$ cat config.mk
export PLATFORM = ihp-sg13g2
export DESIGN_NAME = prio_arbiter
export DESIGN_NICKNAME = d
export VERILOG_FILES = /design/src/rtl/prio_arbiter.sv
export SDC_FILE = /design/constraint.sdc
export NUM_CORES = 1
export LEC_CHECK = 0
export BUFFER_PORTS_ARGS = -buffer_cell sg13g2_buf_2
export CORE_AREA = 24 24 87 90
export CTS_CLUSTER_SIZE = 4
export DETAILED_ROUTE_END_ITERATION = 16
export DIE_AREA = 0 0 111 114
export PLACE_DENSITY = 0.51
export REMOVE_ABC_BUFFERS = 1
export SLEW_MARGIN = 20
export SYNTH_ARGS = -nofsm -noshare
export SYNTH_HDL_FRONTEND = slang
export SYNTH_SLANG_ARGS = --single-unit
export TNS_END_PERCENT = 50
$ cat constraint.sdc
create_clock -name clk -period 1 [get_ports clk]
set_input_delay 0.15 -clock clk [delete_from_list [all_inputs] [get_ports clk]]
set_output_delay 0.15 -clock clk [all_outputs]
set_load 0.02 [all_outputs]
$ cat src/rtl/prio_arbiter.sv
// Request arbiter with registered grant outputs; holds a grant until ack.
// Compile with ROUND_ROBIN_EN defined for rotating priority, otherwise fixed highest-index priority.
module prio_arbiter #(
   parameter int N = 8,
   parameter int W = $clog2(N)
) (
   input  logic         clk,
   input  logic         rst,
   input  logic         en,
   input  logic [N-1:0] req,
   input  logic         ack,
   output logic         grant_vld,
   output logic [W-1:0] grant_idx,
   output logic [N-1:0] grant_oh,
   output logic         busy
);

   typedef enum logic {IDLE, GRANT} state_t;

   state_t       state_reg, state_next;
   logic         vld_reg, vld_next;
   logic [W-1:0] idx_reg, idx_next;
   logic [N-1:0] oh_reg, oh_next, sel_oh;
   logic [W-1:0] sel_idx;
   logic         issue;

   // A new grant can only be taken when nothing is held or the holder releases this cycle.
   assign issue = en && (|req) && ((state_reg == IDLE) || ack);

`ifdef ROUND_ROBIN_EN
   logic [W-1:0] ptr_reg;
   int           start;
   int           cand;
   logic [W-1:0] cand_idx;

   // Descending search from ptr-1 with wrap; the lowest offset is evaluated last so it wins.
   always_comb begin
      sel_idx  = '0;
      start    = (int'(ptr_reg) + N - 1) % N;
      cand     = 0;
      cand_idx = '0;
      for (int k = N - 1; k >= 0; k--) begin
         cand     = (start - k + N) % N;
         cand_idx = W'(cand);
         if (req[cand_idx]) sel_idx = cand_idx;
      end
   end

   always_ff @(posedge clk or posedge rst) begin
      if (rst) begin
         ptr_reg <= '0;
      end else if (issue) begin
         ptr_reg <= sel_idx;
      end
   end
`else
   always_comb begin
      sel_idx = '0;
      for (int k = 0; k < N; k++) begin
         if (req[k]) sel_idx = W'(k);
      end
   end
`endif

   genvar gi;
   generate
      for (gi = 0; gi < N; gi++) begin : g_oh
         assign sel_oh[gi] = (sel_idx == W'(gi));
      end
   endgenerate

   always_comb begin
      state_next = state_reg;
      vld_next   = vld_reg;
      idx_next   = idx_reg;
      oh_next    = oh_reg;
      case (state_reg)
         IDLE:    state_next = issue ? GRANT : IDLE;
         GRANT:   if (ack) state_next = issue ? GRANT : IDLE;
         default: state_next = IDLE;
      endcase
      if ((state_reg == IDLE) || ack) begin
         vld_next = issue;
         idx_next = issue ? sel_idx : '0;
         oh_next  = issue ? sel_oh  : '0;
      end
   end

   always_ff @(posedge clk or posedge rst) begin
      if (rst) begin
         state_reg <= IDLE;
         vld_reg   <= 1'b0;
         idx_reg   <= '0;
         oh_reg    <= '0;
      end else begin
         state_reg <= state_next;
         vld_reg   <= vld_next;
         idx_reg   <= idx_next;
         oh_reg    <= oh_next;
      end
   end

   assign grant_vld = vld_reg;
   assign grant_idx = idx_reg;
   assign grant_oh  = oh_reg;
   assign busy      = (state_reg == GRANT);

endmodule

==> summary.txt, run 1 <==
Detailed routing
  • DRT Metal2 WL: 1200 um
  • Routed wire length: 2570 um
  • Final ANT Viol Nets: 0
  • DR WL Metal3: 1370 um
  • Initial drt markers: 32
  • WL Metal4: 0 um
  • DRC: 0
  • DR vias/cell: 5.38
  • WL/cell: 25.2 um
  • DR vias: 549
  • Drt first pass iters: 2

STA
  • Least-Margin Pin Slew: 0.202 ns
  • PnR worst setup slack: 0.131 ns
  • Max-fanout violation count: 0
  • RSZ-0062 raised after global routing: no
  • Count of final hold-check violations: 0
  • Slew HR: 91.9%
  • Worst Skew: 0.0138 ns
  • Fmax: 1150 MHz
  • Final worst path period share: 86.9%
  • Final min period: 0.869 ns
  • Max Slew Vio Count: 0
  • Setup violators final: 0

Floorplanning
  • # Taps: 0
  • Die height: 114 um
  • Die area: 12700 um2
  • Placeable core region: 3800 um2
  • Die width: 111 um
  • Std-Cell Rows: 16
  • Starting Density: 30.7%
  • # IOs: 25

Run status
  • Status: complete, no violations

Place
  • Gpl congestion: 0.514
  • Pre-CTS setup slack: 0.0402 ns
  • Cell Count Post-Placement: 98
  • Hpwl dp: 2170 um
  • Input/output buffers: 24
  • Placed Area: 1390 um2

CTS
  • CTS HTree Levels: 1
  • CTS tree: built
  • Clock buffer depth: 2
  • Clock root buffer: buf_2
  • Clock latency on the worst-skew pair: 0.18 ns
  • Cts bufs inserted: 3
  • Clock slew at reported path FFs: 0.09 ns
  • Hold-fix buffers, CTS: 0
  • Clock sink count: 13

Cells and area
  • N_diodes: 0
  • Final instance area: 1430 um2
  • Final Core Density: 37.5%
  • Area grow syn2layout: 22.4%
  • Commonest cells after routing, fill and taps aside: 29 x buf_2, 13 x o21ai_1, 13 x nand2_1, 13 x dfrbpq_1, 7 x inv_1
  • Share of cells above drive strength 1: 34.3%
  • Final non-filler cell total: 102
  • Leading cell type in the layout, fill and taps excluded: buf_2
  • Fin nets: 115

Worst setup path
  • Maximum fanout along the worst path: 8
  • Setup CP Type: flop to flop
  • CP Data Required Time: 1.04 ns
  • Crit path capture type: flop
  • Critical path launch point type: flop
  • CP arrival: 0.91 ns

GRT
  • First-pass GRT wire length: 3920 um
  • Tot GR Track Use: 2.97%
  • Initial antenna violation count: 0
  • Vias in the first global route: 624
  • Largest net degree at the start of global routing: 9
  • Remaining Overflow, GRT: 0

Logic synthesis
  • Cell count after synthesis: 71
  • Simple logic cell fraction of the synthesized area: 26.0%
  • XOR/XNOR share of the synthesized area: 0%
  • Mux contribution to synthesized area: 0%
  • Number of synthesized register bits: 13
  • Post-synthesis instance area: 1170 um2
  • Post-synthesis sequential area ratio: 54.6%
  • Ys Warns: 1
  • Largest family of logic cells by synthesized area: simple AND/OR/NAND/NOR gates
  • Synth Area per Inst: 16.4 um2
  • Post-synthesis cell type count: 20
  • Post-synthesis compound-gate area fraction: 13.8%

Hold path
  • Hold WC Path Type: input pin to flop

Run
  • Max-cap violations: 0

Power
  • PD cells: 725 nW/um2
  • Static Leakage: 150 nW
  • Maximum vdd drop: 2.16 mV
-- Yosys cell counts --
master	count	area share, %
a21o_1	1	1.1
a21oi_1	1	0.78
a22oi_1	2	1.9
and2_1	1	0.78
buf_2	1	0.78
buf_8	1	2.0
dfrbpq_1	13	55
inv_1	6	2.8
nand2_1	13	8.1
nand2_2	1	0.93
nand2b_1	3	2.3
nand4_1	1	0.93
nor2_1	3	1.9
nor2_2	1	0.93
nor2b_1	4	3.1
nor3_1	2	1.6
nor4_2	2	3.7
o21ai_1	13	10
or2_1	1	0.78
or2_2	1	0.93
-- report_power, final --
part	total, W	internal [W]	switching, W
clock	0.000178	0.0000637	0.000114
combinational	0.000126	0.0000518	0.0000742
sequential	0.000731	0.000723	0.00000790
total	0.00103	0.000839	0.000196
-- timing repair --
item | CTS | global route
gates resized for setup | 0 | 1
endpoints found under the setup margin | 0 | 7
setup buffers | 0 | 0
-- cell type report --
class                      count  area [um2]
fill                         267        2380
inverter                       6        32.7
sequential                    13         637
timing repair buffer          29         258
clock inverter                 1        5.44
multi-input combinational     50         468
clock buffer                   3        27.2
-- through the flow --
step	TNS, ns	hold slack [ns]	power [W]
after floorplan	-0.265	0.255	0.000809
after global placement	0	0.271	0.000875
after detailed placement	0	0.278	0.000875
after CTS	0	0.177	0.00104
after global routing	0	0.181	0.00107
final	0	0.174	0.00103
-- worst max-delay path: stages (launching register included) --
cell and delay [ns]:
dfrbpq_1 0.21, nor2b_2 0.19, buf_1 0.20, nand2_1 0.08
o21ai_1 0.05
-- routing by layer --
metal	track usage, %	part of all wire (%)	up-vias
Metal4	0	0	0
Metal3	5.37	53	0
Metal5	0	0	-
Metal2	6.63	47	242
Metal1	-	-	307
-- worst paths after layout --
| check | from | endpoint | slack (ns) | depth (start not counted) |
|---|---|---|---|---|
| max in group asynchronous | rst | grant_idx[1] | 0.47 | 3 |
| min | en | grant_oh[7] | 0.17 | 3 |
| max | busy | grant_oh[2] | 0.13 | 4 |
| min in group asynchronous | rst | grant_oh[4] | 0.33 | 2 |
| max reg2reg | busy | grant_oh[2] | 0.13 | 4 |
| min reg2reg | grant_oh[0] | grant_oh[0] | 0.30 | 2 |
-- registers in the layout (all words and copies together) (netlist names) --
| name | cells |
|---|---|
| grant_vld | 1 |
| grant_oh | 8 |
| grant_idx | 3 |
| busy | 1 |
-- logic make-up (layout without fill, tap and decap cells) --
kind of cell,Yosys count,after routing
AO/OA/AOI/OAI,17,17
buffers and inverters,8,39
flip-flops,13,13
AND/OR/NAND/NOR,33,33
Power figures use the tool's default switching activity.
==> inputs of run 2 (changes only) <==
PLACE_DENSITY = 0.61   (was 0.51)
==> run 2 against run 1 <==
Non-clock buffer count down 1. Critical path type unchanged. Critical path depth unchanged. Clock skew down 0.010 ns.
==> summary.txt, run 2 (synthesis results as in run 1) <==
Run status
  • Status: complete, no violations

STA
  • Final min period: 0.808 ns (-0.0605 ns)
  • Slew HR: 92.0% (about the same)
  • Setup violators final: 0 (unchanged)
  • Least-Margin Pin Slew: 0.200 ns (-0.00168 ns)
  • Fmax: 1240 MHz (+7.5%)
  • Worst hold slack: 0.182 ns (+0.00772 ns)
  • RSZ-0062 raised after global routing: no
  • Final worst path period share: 80.8% (-6.0 points)
  • Max Slew Vio Count: 0 (unchanged)
  • Count of final hold-check violations: 0 (unchanged)
  • Max-fanout violation count: 0 (unchanged)
  • Worst Skew: 0.00367 ns (-0.0102 ns)

GRT
  • Vias in the first global route: 586 (-6.1%)
  • Tot GR Track Use: 2.84% (-0.12 points)
  • Remaining Overflow, GRT: 0 (unchanged)
  • First-pass GRT wire length: 3720 um (-5.0%)
  • Initial antenna violation count: 0 (unchanged)
  • Largest net degree at the start of global routing: 8 (-1)

Worst setup path
  • Setup CP Type: flop to flop
  • Maximum fanout along the worst path: 7 (-1)
  • R2R Setup Slk: 0.19 ns (+0.06 ns)
  • CP max stage cell: dfrbpq_1
  • Slowest Stage Delay on Critical Path: 0.20 ns (about the same)
  • Critical path launch point type: flop
  • R2R depth: 4 (unchanged)
  • Family with the most delay on the worst path: simple AND/OR/NAND/NOR gates
  • CP Data Required Time: 1.05 ns (about the same)
  • R2R Path Start: busy
  • Crit path capture type: flop
  • CP bufs+invs: 1 (unchanged)
  • CP arrival: 0.86 ns (-0.05 ns)
  • WP depth: 4 (unchanged)
  • Crit. Startpoint: busy
  • R2R Path End: grant_oh[2]
  • CP cell instances: nor2b_2 > buf_1 > nand2_1 > o21ai_1

Floorplanning
  • Std-Cell Rows: 16 (unchanged)
  • Starting Density: 30.7% (unchanged)
  • # Taps: 0 (unchanged)
  • Placeable core region: 3800 um2 (unchanged)
  • Die height: 114 um (unchanged)
  • Die area: 12700 um2 (unchanged)
  • Die width: 111 um (unchanged)
  • # IOs: 25 (unchanged)

Hold path
  • Worst Hold Path EP: grant_oh[7]
  • Worst hold start: en
  • Hold Path Stages: 3 (unchanged)
  • Hold WC Path Type: input pin to flop

Place
  • Placed Area: 1400 um2 (+0.39%)
  • Hpwl dp: 2050 um (-5.4%)
  • Gpl congestion: 0.514 (about the same)
  • Input/output buffers: 24 (unchanged)

Detailed routing
  • Final ANT Viol Nets: 0 (unchanged)
  • DR vias/cell: 5.35 (-0.67%)
  • Routed wire length: 2420 um (-5.8%)
  • DRC: 0 (unchanged)
  • Initial drt markers: 44 (+38%)
  • WL/cell: 24.0 um (-4.9%)
  • DR vias: 540 (-1.6%)
  • Drt first pass iters: 4 (+2)

Cells and area
  • Fillers: 253 (-5.2%)
  • Final instance area: 1430 um2 (+0.38%)
  • Final Core Density: 37.7% (+0.14 points)
  • Commonest cells after routing, fill and taps aside: 27 x buf_2, 13 x o21ai_1, 13 x nand2_1, 13 x dfrbpq_1, 7 x inv_1
  • Fin nets: 114 (-0.87%)
  • Share of cells above drive strength 1: 33.7% (-0.65 points)
  • N_diodes: 0 (unchanged)
  • Leading cell type in the layout, fill and taps excluded: buf_2
  • Max FFs per register: 8 (unchanged)
  • Area grow syn2layout: 22.9%

CTS
  • Postcts setup bufs: 0 (unchanged)
  • Clock sink count: 13 (unchanged)
  • Clock slew at reported path FFs: 0.07 ns (-0.02 ns)
  • Clock buffer depth: 2 (unchanged)
  • Cts bufs inserted: 3 (unchanged)
  • CTS HTree Levels: 1 (unchanged)
  • Clock root buffer: buf_2
  • CTS tree: built
  • Clock latency on the worst-skew pair: 0.17 ns (about the same)

Power
  • Sw frac: 18.2% (-0.79 points)
  • Maximum vdd drop: 3.16 mV (+46%)
  • Share of power burned in registers: 71.2% (+0.6 points)
  • Int Pwr: 0.000841 W (+0.35%)
  • Comb power frac: 12.4% (+0.2 points)
  • Static Leakage: 153 nW (+2.1%)
  • Sw power: 0.000187 W (-4.8%)
  • PD cells: 717 nW/um2 (-0.99%)
  • Clock Power Share: 16.4% (-0.8 points)

Run
  • Max-cap violations: 0 (unchanged)
==> run 2: stage by stage <==
stage                     setup WS, ns  cells  setup TNS (ns)  power (W)
after floorplan                -0.0879     69          -0.265   0.000809
after global placement          0.0996     97               0   0.000873
after detailed placement        0.0861     97               0   0.000875
after CTS                       0.0844    101               0    0.00103
after global routing            0.0992    101               0    0.00107
final                            0.192    101               0    0.00103
==> run 2: repair_timing <==
| action | 4_1_cts | 5_1_grt |
|---|---|---|
| hold buffers | 0 | 0 |
| endpoints found under the setup margin | 0 | 4 |
| resized for setup | 0 | 1 |
==> run 2: area by class of cell <==
cell class | count | area (um2) | area share, %
inverters | 6 | 32.7 | 2.28
multi-input cells | 50 | 468 | 32.7
clock buffers | 3 | 27.2 | 1.90
flip-flops and latches | 13 | 637 | 44.4
repair buffers | 28 | 263 | 18.4
clock inverters | 1 | 5.44 | 0.380
==> run 2: worst max-delay path by stage <==
stage / end / slack, ns
finish: grant_oh[2] / 0.19
global route: grant_oh[3] / 0.1
CTS: grant_oh[2] / 0.08
detailed placement: grant_idx[0] / 0.09
global placement: grant_idx[0] / 0.1
floorplan: grant_oh[6] / -0.09
==> run 2: worst min-delay path: stages <==
cell and delay (ns):
buf_2 0.08, nand2_1 0.05, o21ai_1 0.05
==> run 2: power by group through the flow <==
| stage | clock [W] | sequential, W | combinational (W) |
|---|---|---|---|
| floorplan | 0 | 0.000762 | 0.0000474 |
| global placement | 0 | 0.000746 | 0.000127 |
| detailed placement | 0 | 0.000747 | 0.000128 |
| CTS | 0.000173 | 0.000732 | 0.000128 |
| global route | 0.000192 | 0.000733 | 0.000140 |
| finish | 0.000169 | 0.000732 | 0.000127 |
==> run 2: routing by layer <==
layer   vias to the layer above  wire length, um  global-route usage (%)  share of wire, %
Metal5                        -                0                       0                 0
Metal4                        0                9                       0              0.37
Metal3                        2             1170                    4.89                48
Metal2                      231             1250                    6.71                51
Metal1                      307                -                       -                 -
==> inputs of run 3 (changes only) <==
clock period = 0.8 ns   (was 1 ns; I/O delays follow)
==> run 3 against run 2 <==
Via count rose by 14%. Die area did not move. Fmax rose by 4.6%. Design area rose by 9.2%. Clock power rose by 25%.
==> summary.txt, run 3 (synthesis results as in run 1) <==
Worst setup path
  • Maximum fanout along the worst path: 7 (unchanged)
  • CP max stage cell: dfrbpq_1
  • Setup CP Type: flop to flop
  • CP cell instances: nor2b_2 > buf_8 > nor4_2 > nand2_1 > o21ai_1
  • CP Data Required Time: 0.86 ns (-0.19 ns)
  • Crit path capture type: flop
  • Slowest Stage Delay on Critical Path: 0.19 ns (about the same)
  • Critical path launch point type: flop
  • CP arrival: 0.83 ns (-0.03 ns)

STA
  • Max-fanout violation count: 0 (unchanged)
  • RSZ-0062 raised after global routing: yes
  • Fmax: 1290 MHz (+4.6%)
  • Least-Margin Pin Slew: 0.184 ns (-0.0168 ns)
  • Final worst path period share: 96.6% (+16 points)
  • Final min period: 0.773 ns (-0.0352 ns)
  • Count of final hold-check violations: 0 (unchanged)
  • Setup violators final: 0 (unchanged)
  • PnR worst setup slack: 0.0272 ns (-0.165 ns)
  • Worst Skew: 0.00922 ns (+0.00555 ns)
  • Max Slew Vio Count: 0 (unchanged)
  • Slew HR: 92.7% (+0.67 points)

Power
  • Static Leakage: 148 nW (-3.7%)
  • Maximum vdd drop: 2.97 mV (-6.0%)
  • PD cells: 837 nW/um2 (+17%)

Floorplanning
  • Placeable core region: 3800 um2 (unchanged)
  • Starting Density: 30.7% (unchanged)
  • Std-Cell Rows: 16 (unchanged)
  • # IOs: 25 (unchanged)
  • Die area: 12700 um2 (unchanged)
  • Die width: 111 um (unchanged)
  • # Taps: 0 (unchanged)
  • Die height: 114 um (unchanged)

Cells and area
  • N_diodes: 0 (unchanged)
  • Fillers: 247 (-2.4%)
  • Leading cell type in the layout, fill and taps excluded: buf_2
  • Final non-filler cell total: 115 (+14%)
  • Final instance area: 1570 um2 (+9.2%)
  • Area grow syn2layout: 34.2%
  • Max FFs per register: 8 (unchanged)
  • Share of cells above drive strength 1: 35.7% (+2.0 points)
  • Final Core Density: 41.2% (+3.5 points)
  • Commonest cells after routing, fill and taps aside: 31 x buf_2, 13 x o21ai_1, 13 x nand2_1, 13 x dfrbpq_1, 12 x buf_1
  • Fin nets: 128 (+12%)

GRT
  • Remaining Overflow, GRT: 0 (unchanged)
  • First-pass GRT wire length: 4120 um (+11%)
  • Initial antenna violation count: 0 (unchanged)
  • Largest net degree at the start of global routing: 9 (+1)
  • Tot GR Track Use: 3.09% (+0.25 points)
  • Vias in the first global route: 675 (+15%)

Run status
  • Status: complete, no violations

Detailed routing
  • Initial drt markers: 59 (+34%)
  • WL/cell: 21.8 um (-9.1%)
  • Final ANT Viol Nets: 0 (unchanged)
  • DRC: 0 (unchanged)
  • Drt first pass iters: 4 (unchanged)
  • Routed wire length: 2510 um (+3.5%)
  • DR vias: 615 (+14%)
  • DR vias/cell: 5.35 (about the same)

CTS
  • Cts bufs inserted: 3 (unchanged)
  • Clock sink count: 13 (unchanged)
  • CTS tree: built
  • Clock latency on the worst-skew pair: 0.17 ns (about the same)
  • Clock buffer depth: 2 (unchanged)
  • Hold-fix buffers, CTS: 0 (unchanged)
  • Clock slew at reported path FFs: 0.08 ns (about the same)
  • Clock root buffer: buf_2
  • CTS HTree Levels: 1 (unchanged)

Run
  • Max-cap violations: 0 (unchanged)

Place
  • Placed Area: 1510 um2 (+8.2%)
  • Hpwl dp: 2110 um (+3.1%)
  • Input/output buffers: 24 (unchanged)
  • Gpl congestion: 0.516 (+0.47%)
  • Cell Count Post-Placement: 110 (+13%)
  • Pre-CTS setup slack: -0.0420 ns (-0.128 ns)

Hold path
  • Hold WC Path Type: input pin to flop
-- run 3: final timing paths --
check / start / end / slack (ns) / cells after the start
max: busy / grant_oh[2] / 0.03 / 5
min: req[2] / grant_oh[0] / 0.19 / 4
max reg2reg: busy / grant_oh[2] / 0.03 / 5
min reg2reg: grant_oh[7] / grant_oh[7] / 0.29 / 2
max in group asynchronous: rst / grant_vld / 0.38 / 3
min in group asynchronous: rst / grant_oh[6] / 0.28 / 2
-- run 3: timing repair --
item | CTS | global route
gates resized for setup | 1 | 4
setup buffers | 0 | 1
setup endpoints to repair | 4 | 10
pin swaps | 1 | 5
-- run 3: routing by layer --
layer | track usage [%] | routed length [um]
Metal5 | 0 | 0
Metal4 | 0 | 27
Metal3 | 5.37 | 1230
Metal2 | 7.21 | 1250
-- run 3: layout make-up --
type | instances | area, um2 | area share [%]
Clock buffer | 3 | 27.2 | 1.74
Timing Repair Buffer | 42 | 388 | 24.8
Sequential cell | 13 | 637 | 40.7
Inverter | 6 | 32.7 | 2.09
Clock inverter | 1 | 5.44 | 0.348
Multi-Input combinational cell | 50 | 475 | 30.4
-- run 3: critical path: cells and delay by family, from the launching register on --
kind | cells | cell delay (ns)
simple gates | 3 | 0.30
flops | 1 | 0.19
compound gates | 1 | 0.10
buf+inv | 1 | 0.08
-- run 3: through the flow --
| stage | power [W] | setup TNS [ns] | hold WS (ns) |
|---|---|---|---|
| after global placement | 0.00111 | -0.0269 | 0.271 |
| after global routing | 0.00137 | -0.253 | 0.196 |
| after floorplan | 0.00101 | -2.73 | 0.225 |
| final | 0.00131 | 0 | 0.193 |
| after detailed placement | 0.00111 | -0.141 | 0.275 |
| after CTS | 0.00132 | -0.00492 | 0.190 |
-- run 3: power breakdown --
part | switching, W | total (W) | internal, W
Combinational | 0.0000989 | 0.000185 | 0.0000857
Sequential | 0.00000972 | 0.000915 | 0.000905
Clock | 0.000131 | 0.000211 | 0.0000793
Total | 0.000240 | 0.00131 | 0.00107
